==> src/rtl/led_display_sched_if.sv <==
// Requester-side bundle of the LED display scheduler: request pulses, per-requester
// patterns and blink enables going in; grant pulse, busy and current owner coming back.
interface led_display_sched_if;
  logic [2:0] req;
  logic [7:0] pat0;
  logic [7:0] pat1;
  logic [7:0] pat2;
  logic [2:0] blink;
  logic [2:0] ack;
  logic       busy;
  logic [1:0] owner;

  modport master (
    output req, pat0, pat1, pat2, blink,
    input  ack, busy, owner
  );

  modport slave (
    input  req, pat0, pat1, pat2, blink,
    output ack, busy, owner
  );
endinterface

==> src/rtl/led_display_sched.sv <==
// Shares the 8 front-panel LEDs between the idle cylon pattern and three prioritised
// status requesters: fixed-priority grant with preemption, tick-timed hold, blank gap.
module led_display_sched #(
  parameter int MXPRE      = 21,
  parameter int HOLD_TICKS = 4
) (
  input  logic                      clock,
  input  logic                      reset,
  input  logic [7:0]                cylon_q,
  input  logic [1:0]                rate_cfg,
  output logic [1:0]                cylon_rate,
  output logic [7:0]                leds,
  led_display_sched_if.slave        bus
);

  typedef enum logic [1:0] {S_IDLE, S_SHOW, S_GAP} state_t;

  state_t             state_q, state_d;
  logic [MXPRE-1:0]   pre_q, pre_d;
  logic [2:0]         pend_q, pend_d;
  logic [2:0]         ack_q, ack_d;
  logic               busy_q, busy_d;
  logic [1:0]         owner_q, owner_d;
  logic [7:0]         leds_q, leds_d;
  logic [1:0]         rate_q, rate_d;
  logic [2:0]         hold_q, hold_d;
  logic               phase_q, phase_d;
  logic [7:0]         pat_q, pat_d;
  logic               blink_q, blink_d;

  logic               tick;
  logic               any_pend;
  logic [1:0]         win_idx;
  logic [7:0]         win_pat;
  logic               win_blink;
  logic               do_grant;

  always_comb begin
    pre_d     = pre_q + MXPRE'(1);
    tick      = &pre_q;
    any_pend  = |pend_q;
    win_idx   = pend_q[0] ? 2'd0 : (pend_q[1] ? 2'd1 : 2'd2);
    case (win_idx)
      2'd0:    win_pat = bus.pat0;
      2'd1:    win_pat = bus.pat1;
      default: win_pat = bus.pat2;
    endcase
    win_blink = bus.blink[win_idx];

    state_d  = state_q;
    hold_d   = hold_q;
    phase_d  = phase_q;
    pat_d    = pat_q;
    blink_d  = blink_q;
    owner_d  = owner_q;
    leds_d   = leds_q;
    do_grant = 1'b0;

    case (state_q)
      S_IDLE: begin
        leds_d   = cylon_q;
        do_grant = any_pend;
      end
      S_SHOW: begin
        // Only strictly higher priority (lower index) may cut a display short.
        if (any_pend && (win_idx < owner_q)) begin
          do_grant = 1'b1;
        end else begin
          if (tick) begin
            phase_d = ~phase_q;
            hold_d  = hold_q - 3'd1;
            if (hold_q == 3'd1) begin
              state_d = S_GAP;
              owner_d = 2'd3;
            end
          end
          leds_d = ((state_d == S_GAP) || (blink_q && !phase_d)) ? 8'h00 : pat_q;
        end
      end
      S_GAP: begin
        leds_d = 8'h00;
        if (tick) begin
          if (any_pend) begin
            do_grant = 1'b1;
          end else begin
            state_d = S_IDLE;
            leds_d  = cylon_q;
          end
        end
      end
      default: begin
        state_d = S_IDLE;
        owner_d = 2'd3;
        leds_d  = 8'h00;
      end
    endcase

    ack_d = 3'b000;
    if (do_grant) begin
      state_d        = S_SHOW;
      ack_d[win_idx] = 1'b1;
      owner_d        = win_idx;
      pat_d          = win_pat;
      blink_d        = win_blink;
      hold_d         = 3'(HOLD_TICKS);
      phase_d        = 1'b1;
      leds_d         = win_pat;
    end

    // A request arriving on the grant edge re-queues: set beats clear.
    pend_d = (pend_q & ~ack_d) | bus.req;
    busy_d = (state_d != S_IDLE);
    rate_d = rate_cfg;
  end

  always_ff @(posedge clock) begin
    if (reset) begin
      state_q <= S_IDLE;
      pre_q   <= '0;
      pend_q  <= 3'b000;
      ack_q   <= 3'b000;
      busy_q  <= 1'b0;
      owner_q <= 2'd3;
      leds_q  <= 8'h00;
      rate_q  <= 2'd0;
      hold_q  <= 3'd0;
      phase_q <= 1'b1;
    end else begin
      state_q <= state_d;
      pre_q   <= pre_d;
      pend_q  <= pend_d;
      ack_q   <= ack_d;
      busy_q  <= busy_d;
      owner_q <= owner_d;
      leds_q  <= leds_d;
      rate_q  <= rate_d;
      hold_q  <= hold_d;
      phase_q <= phase_d;
    end
    pat_q   <= pat_d;
    blink_q <= blink_d;
  end

  assign bus.ack    = ack_q;
  assign bus.busy   = busy_q;
  assign bus.owner  = owner_q;
  assign leds       = leds_q;
  assign cylon_rate = rate_q;

endmodule
==> src/flat_wrapper.sv <==
// flat-port wrapper written by rule: the top's interface ports become plain ports
module led_display_sched_flat 
#(
  parameter int MXPRE      = 21,
  parameter int HOLD_TICKS = 4
)
  (clock, reset, cylon_q, rate_cfg, cylon_rate, leds, bus_req, bus_pat0, bus_pat1, bus_pat2, bus_blink, bus_ack, bus_busy, bus_owner);
  led_display_sched_if bus_i ();
  input  logic clock;
  input  logic reset;
  input  logic [7:0] cylon_q;
  input  logic [1:0] rate_cfg;
  output logic [1:0] cylon_rate;
  output logic [7:0] leds;
  input wire logic [$bits(bus_i.req)-1:0] bus_req;
  input wire logic [$bits(bus_i.pat0)-1:0] bus_pat0;
  input wire logic [$bits(bus_i.pat1)-1:0] bus_pat1;
  input wire logic [$bits(bus_i.pat2)-1:0] bus_pat2;
  input wire logic [$bits(bus_i.blink)-1:0] bus_blink;
  output wire logic [$bits(bus_i.ack)-1:0] bus_ack;
  output wire logic [$bits(bus_i.busy)-1:0] bus_busy;
  output wire logic [$bits(bus_i.owner)-1:0] bus_owner;
  assign bus_i.req = bus_req;
  assign bus_i.pat0 = bus_pat0;
  assign bus_i.pat1 = bus_pat1;
  assign bus_i.pat2 = bus_pat2;
  assign bus_i.blink = bus_blink;
  assign bus_ack = bus_i.ack;
  assign bus_busy = bus_i.busy;
  assign bus_owner = bus_i.owner;
  led_display_sched #(.MXPRE(MXPRE), .HOLD_TICKS(HOLD_TICKS)) u_core (.clock(clock), .reset(reset), .cylon_q(cylon_q), .rate_cfg(rate_cfg), .cylon_rate(cylon_rate), .leds(leds), .bus(bus_i));
endmodule
==> config.mk <==
export PLATFORM = ihp-sg13g2
export DESIGN_NAME = led_display_sched_flat
export DESIGN_NICKNAME = d
export VERILOG_FILES = /design/src/rtl/led_display_sched_if.sv /design/src/rtl/led_display_sched.sv /design/src/flat_wrapper.sv
export SDC_FILE = /design/constraint.sdc
export NUM_CORES = 1
export LEC_CHECK = 0
export ABC_AREA = 1
export BUFFER_PORTS_ARGS = -buffer_cell sg13g2_buf_2
export CAP_MARGIN = 20
export CORE_UTILIZATION = 50
export CTS_BUF_LIST = sg13g2_buf_16
export DETAILED_ROUTE_END_ITERATION = 7
export PLACE_DENSITY = 0.87
export SYNTH_ARGS = -nofsm -noshare
export SYNTH_HDL_FRONTEND = slang
export SYNTH_SLANG_ARGS = --single-unit
==> constraint.sdc <==
create_clock -name clock -period 1.5 [get_ports clock]
set_input_delay 0 -clock clock [delete_from_list [all_inputs] [get_ports clock]]
set_output_delay 0 -clock clock [all_outputs]
set_load 0.03 [all_outputs]
==> ihp-sg13g2_excerpts/config.mk <==
# Some lines of ihp-sg13g2/config.mk
# A value set with ?= is a default, which the design's own settings replace.
export DONT_USE_CELLS += \
sg13g2_lgcp_1 \
sg13g2_sighold \
sg13g2_slgcp_1 \
sg13g2_dfrbp_2
export CORE_MARGIN ?= 17.5
export PLACE_DENSITY ?= 0.65
export MIN_ROUTING_LAYER    ?= Metal2
export MAX_ROUTING_LAYER    ?= Metal5
==> ihp-sg13g2_excerpts/tech.lef <==
# Some lines of ihp-sg13g2/lef/sg13g2_tech.lef
LAYER Metal2
  TYPE ROUTING ;
  DIRECTION VERTICAL ;
  PITCH 0.48 ;
  WIDTH 0.20 ;
END Metal2
LAYER Metal3
  TYPE ROUTING ;
  DIRECTION HORIZONTAL ;
  PITCH 0.42 ;
  WIDTH 0.20 ;
END Metal3
LAYER Metal4
  TYPE ROUTING ;
  DIRECTION VERTICAL ;
  PITCH 0.48 ;
  WIDTH 0.20 ;
END Metal4
LAYER Metal5
  TYPE ROUTING ;
  DIRECTION HORIZONTAL ;
  PITCH 0.42 ;
  WIDTH 0.20 ;
END Metal5
# Some lines of ihp-sg13g2/lef/sg13g2_stdcell.lef
SITE CoreSite
  CLASS CORE ;
  SIZE 0.48 BY 3.78 ;
END CoreSite
==> ihp-sg13g2_excerpts/setRC.tcl <==
# Some lines of ihp-sg13g2/setRC.tcl
# Resistance in kohm and capacitance in pF, per um of wire. Final timing uses extracted values instead.
set_layer_rc -layer Metal2 -resistance 2.53519E-03 -capacitance 1.69121E-04
set_layer_rc -layer Metal3 -resistance 1.54329E-03 -capacitance 1.82832E-04
set_layer_rc -layer Metal4 -resistance 6.31424E-04 -capacitance 1.66454E-04
set_layer_rc -layer Metal5 -resistance 6.84051E-04 -capacitance 8.57431E-05
set_wire_rc -signal -resistance 2.07259E-03 -capacitance 1.73072E-04
set_wire_rc -clock -resistance 2.48603E-03 -capacitance 1.44812E-04
==> ihp-sg13g2_excerpts/cells.lib <==
/* Excerpt of the cell library that the flow read, with its values unchanged. It holds, for a
   selection of cell families, the type with the most instances after synthesis of run 1. It also
   covers part of the worst setup path after synthesis of run 1. Some of that path's arcs have their
   delay table, with only the index points near the path's slews and loads. Of an arc's conditions,
   only those that set its delay on the path are kept. The other tables are samples, cut to their
   first index points. Other cells, attributes and tables are omitted. */
/* ihp-sg13g2/lib/sg13g2_stdcell_typ_1p20V_25C.lib */
library (sg13g2_stdcell_typ_1p20V_25C) {
  delay_model : table_lookup;
  capacitive_load_unit (1,pf);
  leakage_power_unit : "1pW";
  time_unit : "1ns";
  voltage_unit : "1V";
  input_threshold_pct_fall : 50;
  input_threshold_pct_rise : 50;
  nom_temperature : 25;
  nom_voltage : 1.2;
  output_threshold_pct_fall : 50;
  output_threshold_pct_rise : 50;
  slew_lower_threshold_pct_fall : 20;
  slew_lower_threshold_pct_rise : 20;
  slew_upper_threshold_pct_fall : 80;
  slew_upper_threshold_pct_rise : 80;
  operating_conditions (sg13g2_stdcell_typ_1p20V_25C) {
    process : 1;
    temperature : 25;
    voltage : 1.2;
  }
  lu_table_template (TIMING_DELAY_7x7ds1) {
    variable_1 : input_net_transition;
    variable_2 : total_output_net_capacitance;
  }
  power_lut_template (passive_POWER_7x1ds1) {
    variable_1 : input_transition_time;
  }
  cell (sg13g2_a21o_1) {
    area : 12.7008;
    pin (X) {
      direction : "output";
      function : "((A1*A2)+B1)";
      timing () {
        related_pin : "A2";
        timing_sense : positive_unate;
        timing_type : combinational;
        when : "!B1";
        cell_fall (TIMING_DELAY_7x7ds1) {
          index_1 ("0.0186, 0.0966");
          index_2 ("0.001, 0.0234");
          values ( \
            "0.100553, 0.165033", \
            "0.131804, 0.196942" \
          );
        }
      }
    }
    pin (A1) {
      direction : "input";
      capacitance : 0.00271758;
      rise_capacitance : 0.00270998;
      fall_capacitance : 0.00272519;
    }
    pin (A2) {
      direction : "input";
      capacitance : 0.00280734;
      rise_capacitance : 0.00285139;
      fall_capacitance : 0.00276328;
    }
    pin (B1) {
      direction : "input";
      capacitance : 0.00263163;
      rise_capacitance : 0.00269596;
      fall_capacitance : 0.00256731;
    }
  }
  cell (sg13g2_a21oi_1) {
    area : 9.072;
    cell_leakage_power : 114.477;
    pin (Y) {
      direction : "output";
      function : "!((A1*A2)+B1)";
    }
    pin (A1) {
      direction : "input";
      capacitance : 0.00301392;
      rise_capacitance : 0.00298592;
      fall_capacitance : 0.00304192;
    }
    pin (A2) {
      direction : "input";
      capacitance : 0.00304949;
      rise_capacitance : 0.00309582;
      fall_capacitance : 0.00300316;
    }
    pin (B1) {
      direction : "input";
      capacitance : 0.00287829;
      rise_capacitance : 0.0029488;
      fall_capacitance : 0.00280779;
    }
  }
  cell (sg13g2_buf_8) {
    area : 23.5872;
    pin (X) {
      direction : "output";
      function : "A";
      timing () {
        related_pin : "A";
        timing_sense : positive_unate;
        timing_type : combinational;
        cell_fall (TIMING_DELAY_7x7ds1) {
          index_1 ("0.0186, 0.0966, 0.174");
          index_2 ("0.001, 0.1872, 0.312");
          values ( \
            "0.0630408, 0.128584, 0.164302", \
            "0.100198, 0.166951, 0.202729", \
            "0.124937, 0.193854, 0.229647" \
          );
        }
      }
    }
    pin (A) {
      direction : "input";
      capacitance : 0.00856578;
      rise_capacitance : 0.00870885;
      fall_capacitance : 0.00842272;
    }
  }
  cell (sg13g2_dfrbpq_1) {
    area : 48.9888;
    cell_leakage_power : 510.516;
    pin (Q) {
      direction : "output";
      function : "IQ";
      timing () {
        related_pin : "CLK";
        timing_sense : non_unate;
        timing_type : rising_edge;
        cell_rise (TIMING_DELAY_7x7ds1) {
          index_1 ("0.0186, 0.0966, 0.174");
          index_2 ("0.001, 0.0234");
          values ( \
            "0.156312, 0.221556", \
            "0.193883, 0.259702", \
            "0.219552, 0.28525" \
          );
        }
      }
    }
    pin (CLK) {
      direction : "input";
      capacitance : 0.00276968;
      rise_capacitance : 0.00296935;
      fall_capacitance : 0.00253673;
      internal_power () {
        rise_power (passive_POWER_7x1ds1) {
          index_1 ("0.0186, 0.0966, 0.174");
          values ( \
            "0.0110468, 0.0106605, 0.0106869" \
          );
        }
      }
    }
    pin (D) {
      direction : "input";
      capacitance : 0.00141962;
      rise_capacitance : 0.00140953;
      fall_capacitance : 0.00142972;
    }
    pin (RESET_B) {
      direction : "input";
      capacitance : 0.00508666;
      rise_capacitance : 0.00509659;
      fall_capacitance : 0.00507838;
    }
    ff (IQ,IQN) {
      clear : "RESET_B'";
      clocked_on : "CLK";
      next_state : "D";
    }
  }
  cell (sg13g2_inv_1) {
    area : 5.4432;
    cell_leakage_power : 63.0032;
    pin (Y) {
      direction : "output";
      function : "!(A)";
    }
    pin (A) {
      direction : "input";
      capacitance : 0.00286745;
      rise_capacitance : 0.0029192;
      fall_capacitance : 0.00281571;
    }
  }
  cell (sg13g2_inv_4) {
    area : 10.8864;
    pin (Y) {
      direction : "output";
      function : "!(A)";
      timing () {
        related_pin : "A";
        timing_sense : negative_unate;
        timing_type : combinational;
        cell_fall (TIMING_DELAY_7x7ds1) {
          index_1 ("0.0186, 0.0966");
          index_2 ("0.001, 0.0936, 0.156");
          values ( \
            "0.0162646, 0.0721143, 0.106943", \
            "0.0319803, 0.117677, 0.155566" \
          );
        }
      }
    }
    pin (A) {
      direction : "input";
      capacitance : 0.0112211;
      rise_capacitance : 0.0114223;
      fall_capacitance : 0.0110198;
    }
  }
  cell (sg13g2_nand2_1) {
    area : 7.2576;
    cell_leakage_power : 81.2456;
    pin (Y) {
      direction : "output";
      function : "!(A*B)";
    }
    pin (A) {
      direction : "input";
      capacitance : 0.00288593;
      rise_capacitance : 0.00292764;
      fall_capacitance : 0.00284422;
    }
    pin (B) {
      direction : "input";
      capacitance : 0.00297812;
      rise_capacitance : 0.00309603;
      fall_capacitance : 0.0028602;
    }
  }
  cell (sg13g2_nand2_2) {
    area : 10.8864;
    pin (Y) {
      direction : "output";
      function : "!(A*B)";
      timing () {
        related_pin : "A";
        timing_sense : negative_unate;
        timing_type : combinational;
        cell_rise (TIMING_DELAY_7x7ds1) {
          index_1 ("0.0186, 0.0966, 0.174, 0.3294");
          index_2 ("0.001, 0.0468");
          values ( \
            "0.0204448, 0.0866931", \
            "0.0389719, 0.129352", \
            "0.0479238, 0.162963", \
            "0.0586559, 0.215349" \
          );
        }
        cell_fall (TIMING_DELAY_7x7ds1) {
          index_1 ("0.0186, 0.0966");
          index_2 ("0.001, 0.0468, 0.078");
          values ( \
            "0.027759, 0.128487, 0.194985", \
            "0.0486642, 0.169885, 0.237191" \
          );
        }
      }
    }
    pin (A) {
      direction : "input";
      capacitance : 0.00559162;
      rise_capacitance : 0.00568422;
      fall_capacitance : 0.00549903;
    }
    pin (B) {
      direction : "input";
      capacitance : 0.00571313;
      rise_capacitance : 0.00595231;
      fall_capacitance : 0.00547395;
    }
  }
  cell (sg13g2_nor2_1) {
    area : 7.2576;
    cell_leakage_power : 82.9235;
    pin (Y) {
      direction : "output";
      function : "!(A+B)";
    }
    pin (A) {
      direction : "input";
      capacitance : 0.00304068;
      rise_capacitance : 0.00301218;
      fall_capacitance : 0.00306918;
    }
    pin (B) {
      direction : "input";
      capacitance : 0.00291906;
      rise_capacitance : 0.00299277;
      fall_capacitance : 0.00284534;
    }
  }
  cell (sg13g2_nor3_2) {
    area : 16.3296;
    pin (Y) {
      direction : "output";
      function : "!(A+B+C)";
      timing () {
        related_pin : "C";
        timing_sense : negative_unate;
        timing_type : combinational;
        cell_rise (TIMING_DELAY_7x7ds1) {
          index_1 ("0.0186, 0.0966, 0.174");
          index_2 ("0.001, 0.0468");
          values ( \
            "0.0462979, 0.253526", \
            "0.0695274, 0.282839", \
            "0.0837911, 0.313448" \
          );
        }
      }
    }
    pin (A) {
      direction : "input";
      capacitance : 0.00575969;
      rise_capacitance : 0.00569391;
      fall_capacitance : 0.00582547;
    }
    pin (B) {
      direction : "input";
      capacitance : 0.0057518;
      rise_capacitance : 0.00575015;
      fall_capacitance : 0.00575344;
    }
    pin (C) {
      direction : "input";
      capacitance : 0.00557185;
      rise_capacitance : 0.00574315;
      fall_capacitance : 0.00540054;
    }
  }
}
# ---- Cells and area after synthesis of run 1, for the excerpt's cell types
# cell n area_um2
set synth_cells_by_type {}
lappend synth_cells_by_type {dfrbpq_1 55 2694.4}
lappend synth_cells_by_type {nor2_1 47 341.1}
lappend synth_cells_by_type {inv_1 30 163.3}
lappend synth_cells_by_type {a21oi_1 23 208.7}
lappend synth_cells_by_type {nand2_1 22 159.7}
lappend synth_cells_by_type {a21o_1 8 101.6}
lappend synth_cells_by_type {nor3_2 4 65.3}
lappend synth_cells_by_type {nand2_2 4 43.5}
lappend synth_cells_by_type {buf_8 1 23.6}
lappend synth_cells_by_type {inv_4 1 10.9}
lappend synth_cells_by_type {{other types (16)} 101 987.0}
lappend synth_cells_by_type {{all cells} 296 4799.1}

# ---- Cell delays on the worst setup path before layout of run 1
# No wires, ideal clock.
dict set report synth_launch {
  path_type {reg2reg}
  launch_clock_arrival_ns 0.0000
}
# cell pins edge_in_out input_slew_ns fanout output_load_pF cell_delay_ns out_arrival_ns
set synth_arcs {}
lappend synth_arcs {dfrbpq_1 CLK->Q rise->rise 0.0000 3 0.0117 0.1785 0.1785}
lappend synth_arcs {nand2_2 A->Y rise->fall 0.0583 3 0.0111 0.0628 0.2413}
lappend synth_arcs {nor3_2 C->Y fall->rise 0.0514 4 0.0118 0.1057 0.3470}
lappend synth_arcs {nand4_1 A->Y rise->fall 0.1134 3 0.0111 0.1724 0.5194}
lappend synth_arcs {nor3_2 C->Y fall->rise 0.1648 5 0.0148 0.1505 0.6698}
lappend synth_arcs {nand3_1 A->Y rise->fall 0.1452 2 0.0082 0.1310 0.8008}
lappend synth_arcs {nor3_2 C->Y fall->rise 0.1096 3 0.0089 0.1093 0.9101}
lappend synth_arcs {nand3_1 A->Y rise->fall 0.1044 4 0.0143 0.1599 1.0701}
lappend synth_arcs {nand2_2 A->Y fall->rise 0.1478 2 0.0086 0.0626 1.1327}
lappend synth_arcs {nand2_2 A->Y rise->fall 0.0508 3 0.0121 0.0628 1.1955}
lappend synth_arcs {nand2_2 A->Y fall->rise 0.0530 9 0.0351 0.0858 1.2813}
lappend synth_arcs {inv_4 A->Y rise->fall 0.0961 4 0.0202 0.0496 1.3309}
lappend synth_arcs {buf_8 A->X fall->fall 0.0344 10 0.0278 0.0800 1.4109}
lappend synth_arcs {a21o_1 A2->X fall->fall 0.0265 1 0.0014 0.1050 1.5159}
dict set report synth_capture {
  t_arrival_ns 1.5159
  required_ns 1.3810
  setup_slack_ns -0.1349
}

==> results.py, run 1 <==
metrics = {
    "timing": {
        "worstMarginPinSlew_ns": 0.289,
        "finalCritPeriodShare_pct": 112,
        "period_needed_ns": 1.68,
        "rsz0062_at_grt": "yes",
        "drv_fanout": 0,
        "max_freq_mhz": 595,
        "setup-violations-final": 38,
        "relSlewSlack_pct": 88.5,
        "fin_skew_ns": 0.00183,
        "final-hold-violation-count": 0,
        "setup_ws_ns": -0.182,
        "report.final.slew_viol_count": 0,
    },
    "route": {
        "drtIter0Drc": 179,
        "wl_metal4_microns": 553,
        "drtAntennaViolNets": 0,
        "route.metal3.wl_microns": 3640,
        "routed_wl_microns": 10300,
        "wl_per_cell_microns": 21.6,
        "drc": 0,
        "first_pass_iters": 4,
        "viasPerCell": 5.23,
        "vias": 2494,
        "wirelength_metal2_microns": 6110,
    },
    "yosys": {
        "yosysSeqAreaShare_pct": 56.1,
        "ys_ff_latch": 55,
        "synth_area_sq_mm": 0.00480,
        "ys_types": 26,
        "syn_inst": 296,
        "yosysWarnings": 1,
        "syn_avg_cell_area_sq_um": 16.2,
    },
    "run_status": {
        "violations": "negative setup slack",
        "status": "complete, but fails checks",
    },
    "clocking": {
        "cts.sinks": 55,
        "clk_pin_slew_ns": 0.02,
        "root_buffer": "buf_16",
        "cts_max_level": 3,
        "clock_latency_ns": 0.16,
        "cts_buffers": 9,
        "clockBufferDepth": 2,
        "cts_tree": "done",
    },
    "setup_path": {
        "rrSetupSlack_ns": -0.18,
        "cp-end-kind": "flip-flop",
        "cp_top_family": "simple AND/OR/NAND/NOR gates",
        "r2r_cells": 13,
        "start_kind": "flip-flop",
        "critical_path_class": "reg -> reg",
        "max_stage_delay_ns": 0.19,
        "crit_chain": "nand2_2 > nor3_2 > nand4_1 > nor3_2 > nand3_1 > nor3_2 > nand3_1 > o21ai_1 > buf_2 > nand2_2 > nand3_1 > nand2_1 > nand2_1",
        "worst-path-buf-inv": 1,
        "r2r-start": "u_core.pre_q[1]",
        "path_max_fanout": 3,
        "cp_slowest_cell": "dfrbpq_2",
        "r2r_end": "u_core.bus.owner[0]",
        "critPathArrivalTime_ns": 1.72,
        "worst-path-stages": 13,
        "required_ns": 1.54,
    },
    "die": {
        "rows": 25,
        "io_pins": 58,
        "start_util_pct": 52.1,
        "die_h_microns": 133,
        "taps": 0,
        "coreArea_sq_mm": 0.00921,
        "die-area_sq_mm": 0.0177,
        "die_w_microns": 133,
    },
    "global_route": {
        "grt_pass1_vias": 2504,
        "grt_pass1_wl_microns": 16000,
        "gr-total-overflow": 0,
        "grt_max_degree": 9,
        "track_usage_pct": 8.14,
        "antenna_found_initial": 0,
    },
    "placed_design": {
        "pre_cts_slack_ns": -0.133,
        "io_buffers": 57,
        "dp_hpwl_microns": 7490,
        "dp.cells": 436,
        "gp_congestion": 0.476,
    },
    "cells_and_area": {
        "mostFrequentLayoutCells": "66 x buf_2, 55 x tiehi, 53 x dfrbpq_1",
        "antenna_cells": 0,
        "drive_gt1_share_pct": 26.8,
        "regArea_sq_mm": 0.00270,
        "multi_input_area_sq_mm": 0.00195,
        "n_fill_cell": 362,
        "nets": 514,
        "layout_commonest_cell": "buf_2",
        "stdcell_count": 477,
        "areaGrowthSynthToFinish_pct": 42.1,
    },
    "flow_run": {
        "max-cap-violations": 0,
    },
    "power": {
        "p_leak_nw": 206,
        "ir_drop_uv": 5210,
        "power.density_mw_per_mm2": 595,
    },
    "worst_hold_path": {
        "min-delay-path-class": "in -> reg",
        "min_to": "u_core.state_q[0]",
        "whs_path_depth": 2,
        "worstHoldStart": "reset",
    },
}
per-stage QoR:
step           TNS (ns)  hold slack, ns  power (mW)  instance area, sq um  utilization, %
6_report          -4.67          0.0215        4.06                  6820            74.1
5_1_grt          -11.51          0.0185        4.19                  6820            74.1
4_1_cts           -3.14          0.0181        4.03                  6770            73.5
3_5_place_dp      -2.36           0.158        2.67                  5970            64.8
3_3_place_gp     -0.727           0.153        2.64                  5970            64.8
2_1_floorplan     -2.76          0.0901        2.49                  5220               -
sequential cells by signal, indices dropped and copies added, names as in the netlist:
register / count
u_core.cylon_rate: 2
u_core.hold_q: 3
u_core.blink_q: 1
u_core.leds: 8
u_core.bus.ack: 3
u_core.pre_q: 21
u_core.bus.owner: 2
u_core.phase_q: 1
u_core.pend_q: 3
u_core.pat_q: 8
u_core.bus.busy: 1
u_core.state_q: 2
Yosys cell counts:
library cell  number  area share (%)
nor3_1            22             4.2
nor2_1            47             7.1
inv_4              1            0.23
nor2b_1           20             3.8
buf_8              1            0.49
dfrbpq_1          55              56
buf_1             10             1.5
nand2_1           22             3.3
nor3_2             4             1.4
a221oi_1           9             2.7
xor2_1             1            0.30
a21oi_2            1            0.30
a21o_1             8             2.1
and2_1             2            0.38
tiehi              1            0.15
nand3b_1           1            0.26
inv_2              1            0.15
a21oi_1           23             4.3
o21ai_1            6             1.1
nand4_1            4            0.91
nand2_2            4            0.91
nand2b_1           1            0.19
buf_4              1            0.30
inv_1             30             3.4
nand3_1           18             3.4
xnor2_1            3            0.91
power breakdown:
part | switching, mW | internal [mW]
sequential | 0.0504 | 2.17
combinational | 0.300 | 0.232
clock | 0.426 | 0.886
worst max path at each step:
stage	startpoint	end	slack, ns
after floorplan	u_core.pre_q[1]	u_core.pat_q[0]	-0.13
after global placement	u_core.pre_q[1]	u_core.leds[5]	-0.08
after detailed placement	u_core.pre_q[1]	u_core.bus.owner[0]	-0.13
after CTS	u_core.pre_q[1]	u_core.bus.busy	-0.11
after global routing	u_core.pre_q[1]	u_core.pre_q[18]	-0.35
final	u_core.pre_q[1]	u_core.bus.owner[0]	-0.18
kinds of logic after synthesis:
group	after synthesis	share of synthesized area [%]
xor gates and xnor gates	4	1.21
other	1	0.151
and+or+nand+nor	145	25.8
buffers and inverters	44	6.09
AOI/OAI and AO/OA	47	10.6
DFF	55	56.1
metal layers:
layer / share of wire (%) / global-route usage [%] / vias to the layer above
Metal1: - / - / 1328
Metal2: 59 / 23.1 / 1082
Metal3: 35 / 10.8 / 84
Metal4: 5.4 / 0.267 / 0
Metal5: 0 / 0 / -
cell type report:
class	count	area share [%]
multi-input combinational	196	28.6
sequential	55	39.6
timing repair buffer	123	16.7
clock inverter	7	0.559
tie	55	5.85
clock buffer	9	5.99
inverter	32	2.79
timing repair:
action / CTS / global route
hold endpoints to repair: 5 / 0
endpoints found under the setup margin: 35 / 42
resized for setup: 23 / 16
pin swaps: 6 / 13
hold buffers: 5 / 0
setup buffers: 23 / 4
Note: power is estimated with default switching activity, not from simulation.
==> run 2: changes to the inputs <==
--- a/config.mk
+++ b/config.mk
@@ -11,7 +11,7 @@
 export CORE_UTILIZATION = 50
 export CTS_BUF_LIST = sg13g2_buf_16
 export DETAILED_ROUTE_END_ITERATION = 7
-export PLACE_DENSITY = 0.87
+export PLACE_DENSITY = 0.84
 export SYNTH_ARGS = -nofsm -noshare
 export SYNTH_HDL_FRONTEND = slang
 export SYNTH_SLANG_ARGS = --single-unit
==> constraint.sdc (replaced) <==
create_clock -name clock -period 1.7 [get_ports clock]
set_input_delay 0 -clock clock [delete_from_list [all_inputs] [get_ports clock]]
set_output_delay 0 -clock clock [all_outputs]
set_load 0.03 [all_outputs]
==> run 2 against run 1 <==
  * The flow still finishes with violations (negative setup slack)
  * Cell count shrank 5.0%
  * Sequential share of layout area grew 0.97 points
  * Clock power shrank 15%
  * Die area is the same
  * Flip-flop and latch count is the same
  * Utilization shrank 1.8 points
  * Maximum frequency shrank 3.3%
  * Power shrank 13%
  * Sequential power shrank 12%
  * Critical path type unchanged
  * Critical endpoint is now u_core.leds[7]
  * Largest cell class unchanged
==> results.py, run 2 (synthesis results as in run 1) <==
metrics = {
    "setup_path": {
        "r2r-start": "u_core.pre_q[1]",
        "path_max_fanout": 4,
        "start_kind": "flip-flop",
        "critical_path_class": "reg -> reg",
        "crit_chain": "nand2_2 > nor3_2 > nand4_1 > nor3_2 > nand3_1 > nor3_2 > nand3_1 > nand2_2 > nand2_2 > buf_2 > a21oi_1 > nor2_1 > a21oi_1",
        "cp_top_family": "simple AND/OR/NAND/NOR gates",
        "cp_slowest_cell": "dfrbpq_1",
        "rrSetupSlack_ns": -0.04,
        "r2r_end": "u_core.leds[7]",
        "max_stage_delay_ns": 0.19,
        "critPathArrivalTime_ns": 1.77,
        "cp-startpoint": "u_core.pre_q[1]",
        "worst-path-buf-inv": 1,
        "cp-end-kind": "flip-flop",
        "required_ns": 1.73,
        "r2r_cells": 13,
    },
    "run_status": {
        "violations": "negative setup slack",
        "status": "complete, but fails checks",
    },
    "worst_hold_path": {
        "min_to": "u_core.pend_q[2]",
        "worstHoldStart": "bus_req[2]",
        "min-delay-path-class": "in -> reg",
        "whs_path_depth": 3,
    },
    "power": {
        "finalPower_mw": 3.53,
        "ir_drop_uv": 3870,
        "power.density_mw_per_mm2": 530,
        "p_leak_nw": 209,
    },
    "clocking": {
        "cts_tree": "done",
        "clockBufferDepth": 2,
        "cts.sinks": 55,
        "cts_buffers": 9,
        "clock_latency_ns": 0.16,
        "root_buffer": "buf_16",
        "cts_max_level": 3,
        "clk_pin_slew_ns": 0.02,
    },
    "die": {
        "taps": 0,
        "die_w_microns": 133,
        "start_util_pct": 52.1,
        "coreArea_sq_mm": 0.00921,
        "die-area_sq_mm": 0.0177,
        "rows": 25,
        "io_pins": 58,
        "die_h_microns": 133,
    },
    "cells_and_area": {
        "drive_gt1_share_pct": 27.2,
        "largest_register_ffs": 21,
        "regMostFlops": "u_core.pre_q",
        "nets": 496,
        "n_fill_cell": 392,
        "stdcell_area_sq_mm": 0.00665,
        "areaGrowthSynthToFinish_pct": 38.6,
        "antenna_cells": 0,
        "mostFrequentLayoutCells": "61 x buf_2, 55 x tiehi, 54 x dfrbpq_1",
        "layout_commonest_cell": "buf_2",
    },
    "route": {
        "vias": 2419,
        "viasPerCell": 5.34,
        "drtAntennaViolNets": 0,
        "routed_wl_microns": 9730,
        "first_pass_iters": 4,
        "wl_per_cell_microns": 21.5,
        "drc": 0,
        "drtIter0Drc": 147,
    },
    "global_route": {
        "grt.metal3_usage_pct": 9.58,
        "gr-total-overflow": 0,
        "globalRoutemetal2Util_pct": 21.4,
        "antenna_found_initial": 0,
        "track_usage_pct": 7.36,
        "grt-busiest-layer": "Metal2",
        "grt_use_metal4_pct": 0,
        "grt_pass1_vias": 2320,
        "grt_max_degree": 9,
        "grt_pass1_wl_microns": 14600,
    },
    "timing": {
        "setup_ws_ns": -0.0386,
        "relSlewSlack_pct": 88.9,
        "setup-violations-final": 19,
        "setup_tns_ns": -0.341,
        "finalCritPeriodShare_pct": 102,
        "period_needed_ns": 1.74,
        "drv_fanout": 0,
        "fin_skew_ns": 0.00168,
        "worstMarginPinSlew_ns": 0.279,
        "rsz0062_at_grt": "yes",
        "final-hold-violation-count": 0,
        "max_freq_mhz": 575,
        "report.final.slew_viol_count": 0,
    },
    "placed_design": {
        "io_buffers": 57,
        "pre_cts_slack_ns": -0.0873,
        "placed_cell_area_sq_mm": 0.00577,
        "gp_congestion": 0.461,
        "dp_hpwl_microns": 7100,
    },
    "flow_run": {
        "max-cap-violations": 0,
    },
}
## run 2: area by class of cell
| cell class | instances | area [sq um] | share of cell area [%] |
|---|---|---|---|
| timing repair buffer | 105 | 1000 | 15.1 |
| sequential | 55 | 2700 | 40.5 |
| inverter | 32 | 183 | 2.75 |
| multi-input combinational | 196 | 1960 | 29.4 |
| clock buffer | 9 | 408 | 6.14 |
| tie | 55 | 399 | 6.00 |
| clock inverter | 1 | 5.44 | 0.0818 |
## run 2: timing repair
action,4_1_cts,5_1_grt
hold buffers,3,1
endpoints found under the setup margin,21,38
pin swaps,7,19
setup buffers,10,13
gates resized for setup,13,37
endpoints found under the hold margin,3,1
## run 2: layer usage
layer	wire length [microns]	share of wire (%)
Metal5	8	0.082
Metal4	381	3.9
Metal3	3430	35
Metal2	5900	61
## run 2: worst max path at each step
stage | end | slack, ns | depth (start not counted)
floorplan | u_core.pat_q[0] | 0.07 | 13
global placement | u_core.pre_q[19] | 0.006 | 12
detailed placement | u_core.leds[4] | -0.09 | 12
CTS | u_core.leds[4] | 0.008 | 11
global route | u_core.state_q[1] | -0.21 | 13
finish | u_core.leds[7] | -0.04 | 13
## run 2: metrics by stage
| step | utilization, % | hold slack, ns | instances |
|---|---|---|---|
| 2_1_floorplan | - | 0.0901 | 350 |
| 3_3_place_gp | 62.6 | 0.156 | 417 |
| 3_5_place_dp | 62.6 | 0.163 | 417 |
| 4_1_cts | 69.1 | 0.000378 | 440 |
| 5_1_grt | 72.3 | 0.0105 | 453 |
| 6_report | 72.3 | 0.0181 | 453 |
## run 2: power breakdown
part / switching [mW] / total (mW) / internal (mW)
Combinational: 0.255 / 0.455 / 0.201
Sequential: 0.0441 / 1.96 / 1.91
Clock: 0.347 / 1.12 / 0.771
## run 2: worst reg2reg max path: stages (launching register included)
cell and delay (ns):
dfrbpq_1 0.19, nand2_2 0.07, nor3_2 0.11, nand4_1 0.18, nor3_2 0.12, nand3_1 0.13, nor3_2 0.10, nand3_1 0.16
nand2_2 0.07, nand2_2 0.11, buf_2 0.13, a21oi_1 0.11, nor2_1 0.06, a21oi_1 0.08
==> run 3: changes to the inputs <==
--- a/config.mk
+++ b/config.mk
@@ -11,6 +11,7 @@
 export CORE_UTILIZATION = 50
 export CTS_BUF_LIST = sg13g2_buf_16
 export DETAILED_ROUTE_END_ITERATION = 7
+export MAX_ROUTING_LAYER = Metal4
 export PLACE_DENSITY = 0.84
 export SYNTH_ARGS = -nofsm -noshare
 export SYNTH_HDL_FRONTEND = slang
==> run 3 against run 2 <==
  * Die area is the same
  * Routed wire length is essentially flat
  * Sequential power is essentially flat
  * The flow still finishes with violations (negative setup slack)
  * Cell count is the same
  * Clock power is essentially flat
  * Final area is the same
==> results.py, run 3 (synthesis results as in run 1) <==
metrics = {
    "run_status": {
        "status": "complete, but fails checks",
        "violations": "negative setup slack",
    },
    "setup_path": {
        "critical_path_class": "reg -> reg",
        "r2r_end": "u_core.pat_q[3]",
        "endpoint": "u_core.pat_q[3]",
        "cp_slowest_cell": "dfrbpq_1",
        "cp-startpoint": "u_core.pre_q[1]",
        "required_ns": 1.74,
        "max_stage_delay_ns": 0.19,
        "cp_top_family": "simple AND/OR/NAND/NOR gates",
        "start_kind": "flip-flop",
        "path_max_fanout": 8,
        "r2r-start": "u_core.pre_q[1]",
        "crit_chain": "nand2_2 > nor3_2 > nand4_1 > nor3_2 > nand3_1 > nor3_2 > nand3_1 > nand2_2 > nand2_2 > nand2_2 > inv_4 > buf_16 > a21o_1",
        "cp-end-kind": "flip-flop",
        "rrSetupSlack_ns": -0.04,
        "cpMostUsedCell": "nand2_2",
        "worst-path-buf-inv": 2,
        "critPathArrivalTime_ns": 1.78,
        "r2r_cells": 13,
        "worst-path-stages": 13,
    },
    "cells_and_area": {
        "largest_register_ffs": 21,
        "drive_gt1_share_pct": 27.2,
        "areaGrowthSynthToFinish_pct": 38.6,
        "regMostFlops": "u_core.pre_q",
        "mostFrequentLayoutCells": "61 x buf_2, 55 x tiehi, 54 x dfrbpq_1",
        "antenna_cells": 0,
        "nets": 496,
        "layout_commonest_cell": "buf_2",
        "stdcell_count": 453,
    },
    "power": {
        "combPwrFrac_pct": 12.9,
        "p_int_mw": 2.88,
        "ir_drop_uv": 3870,
        "switchingPower_mw": 0.646,
        "switching_share_pct": 18.3,
        "clock_power_share_pct": 31.7,
        "seq_power_share_pct": 55.4,
        "p_leak_nw": 209,
        "power.density_mw_per_mm2": 530,
    },
    "placed_design": {
        "dp_hpwl_microns": 7100,
        "io_buffers": 57,
        "pre_cts_slack_ns": -0.0873,
        "gp_congestion": 0.566,
        "dp.cells": 417,
    },
    "timing": {
        "final-hold-violation-count": 0,
        "report.final.slew_viol_count": 0,
        "period_needed_ns": 1.74,
        "setup_ws_ns": -0.0357,
        "fin_skew_ns": 0.00149,
        "max_freq_mhz": 576,
        "rsz0062_at_grt": "yes",
        "setup_tns_ns": -0.365,
        "drv_fanout": 0,
        "relSlewSlack_pct": 89.0,
        "finalCritPeriodShare_pct": 102,
        "setup-violations-final": 20,
        "worstMarginPinSlew_ns": 0.276,
    },
    "route": {
        "routed_wl_microns": 9720,
        "drc": 0,
        "drtIter0Drc": 144,
        "first_pass_iters": 4,
        "vias": 2411,
        "wl_per_cell_microns": 21.5,
        "drtAntennaViolNets": 0,
        "viasPerCell": 5.32,
    },
    "global_route": {
        "grt_pass1_wl_microns": 14700,
        "gr-total-overflow": 0,
        "grt_pass1_vias": 2340,
        "track_usage_pct": 10.3,
        "grt_max_degree": 9,
        "antenna_found_initial": 0,
    },
    "die": {
        "die_h_microns": 133,
        "start_util_pct": 52.1,
        "rows": 25,
        "io_pins": 58,
        "taps": 0,
        "coreArea_sq_mm": 0.00921,
        "die_w_microns": 133,
        "die-area_sq_mm": 0.0177,
    },
    "clocking": {
        "cts_buffers": 9,
        "root_buffer": "buf_16",
        "clock_latency_ns": 0.16,
        "clk_pin_slew_ns": 0.02,
        "clockBufferDepth": 2,
        "cts.sinks": 55,
        "cts_max_level": 3,
        "cts_tree": "done",
    },
    "worst_hold_path": {
        "whs_path_depth": 3,
        "min-delay-path-class": "in -> reg",
    },
    "flow_run": {
        "max-cap-violations": 0,
    },
}
-- run 3: cell counts in the layout (fill, tap and decap cells not counted) --
No cell type changed its count.
-- run 3: layer usage --
| layer | global-route usage (%) | wire length (microns) |
|---|---|---|
| Metal2 | 21.4 | 5990 |
| Metal3 | 9.58 | 3390 |
| Metal4 | 0 | 351 |
| Metal5 | - | 0 |
-- run 3: power by group through the flow --
stage | Combinational, mW | Clock, mW | Sequential (mW)
after floorplan | 0.203 | 0 | 1.99
after global placement | 0.352 | 0 | 1.96
after detailed placement | 0.361 | 0 | 1.96
after CTS | 0.380 | 1.13 | 1.95
after global routing | 0.494 | 1.18 | 1.96
final | 0.455 | 1.12 | 1.96
-- run 3: cell type report --
cell class / instances / area (sq um)
Clock buffer: 9 / 408
Clock inverter: 1 / 5.44
Inverter: 32 / 183
Tie cell: 55 / 399
Sequential cell: 55 / 2700
Multi-Input combinational cell: 196 / 1960
Fill cell: 392 / 2550
Timing Repair Buffer: 105 / 1000
-- run 3: worst min-delay path: stages --
cell	delay [ns]
buf_2	0.06
a21oi_1	0.05
nor2_1	0.03
-- run 3: worst min path at each step --
stage / endpoint / startpoint
floorplan: u_core.cylon_rate[0] / rate_cfg[0]
global placement: u_core.cylon_rate[1] / rate_cfg[1]
detailed placement: u_core.cylon_rate[1] / rate_cfg[1]
CTS: u_core.pend_q[2] / bus_req[2]
global route: u_core.pend_q[2] / bus_req[2]
finish: u_core.pend_q[2] / bus_req[2]
-- run 3: through the flow --
| stage | hold WS (ns) | utilization, % | area [sq um] | total power, mW |
|---|---|---|---|---|
| 2_1_floorplan | 0.0901 | - | 5190 | 2.20 |
| 3_3_place_gp | 0.156 | 62.6 | 5770 | 2.31 |
| 6_report | 0.0193 | 72.3 | 6650 | 3.53 |
| 3_5_place_dp | 0.163 | 62.6 | 5770 | 2.33 |
| 5_1_grt | 0.0106 | 72.3 | 6650 | 3.64 |
| 4_1_cts | 0.000378 | 69.1 | 6360 | 3.47 |
-- run 3: timing repair --
action                                  CTS  global route
endpoints found under the setup margin   21            38
hold buffers                              3             1
resized for setup                        13            37
pin swaps                                 7            19
setup buffers                            10            13
gates cloned                              0             0
hold endpoints to repair                  3             1
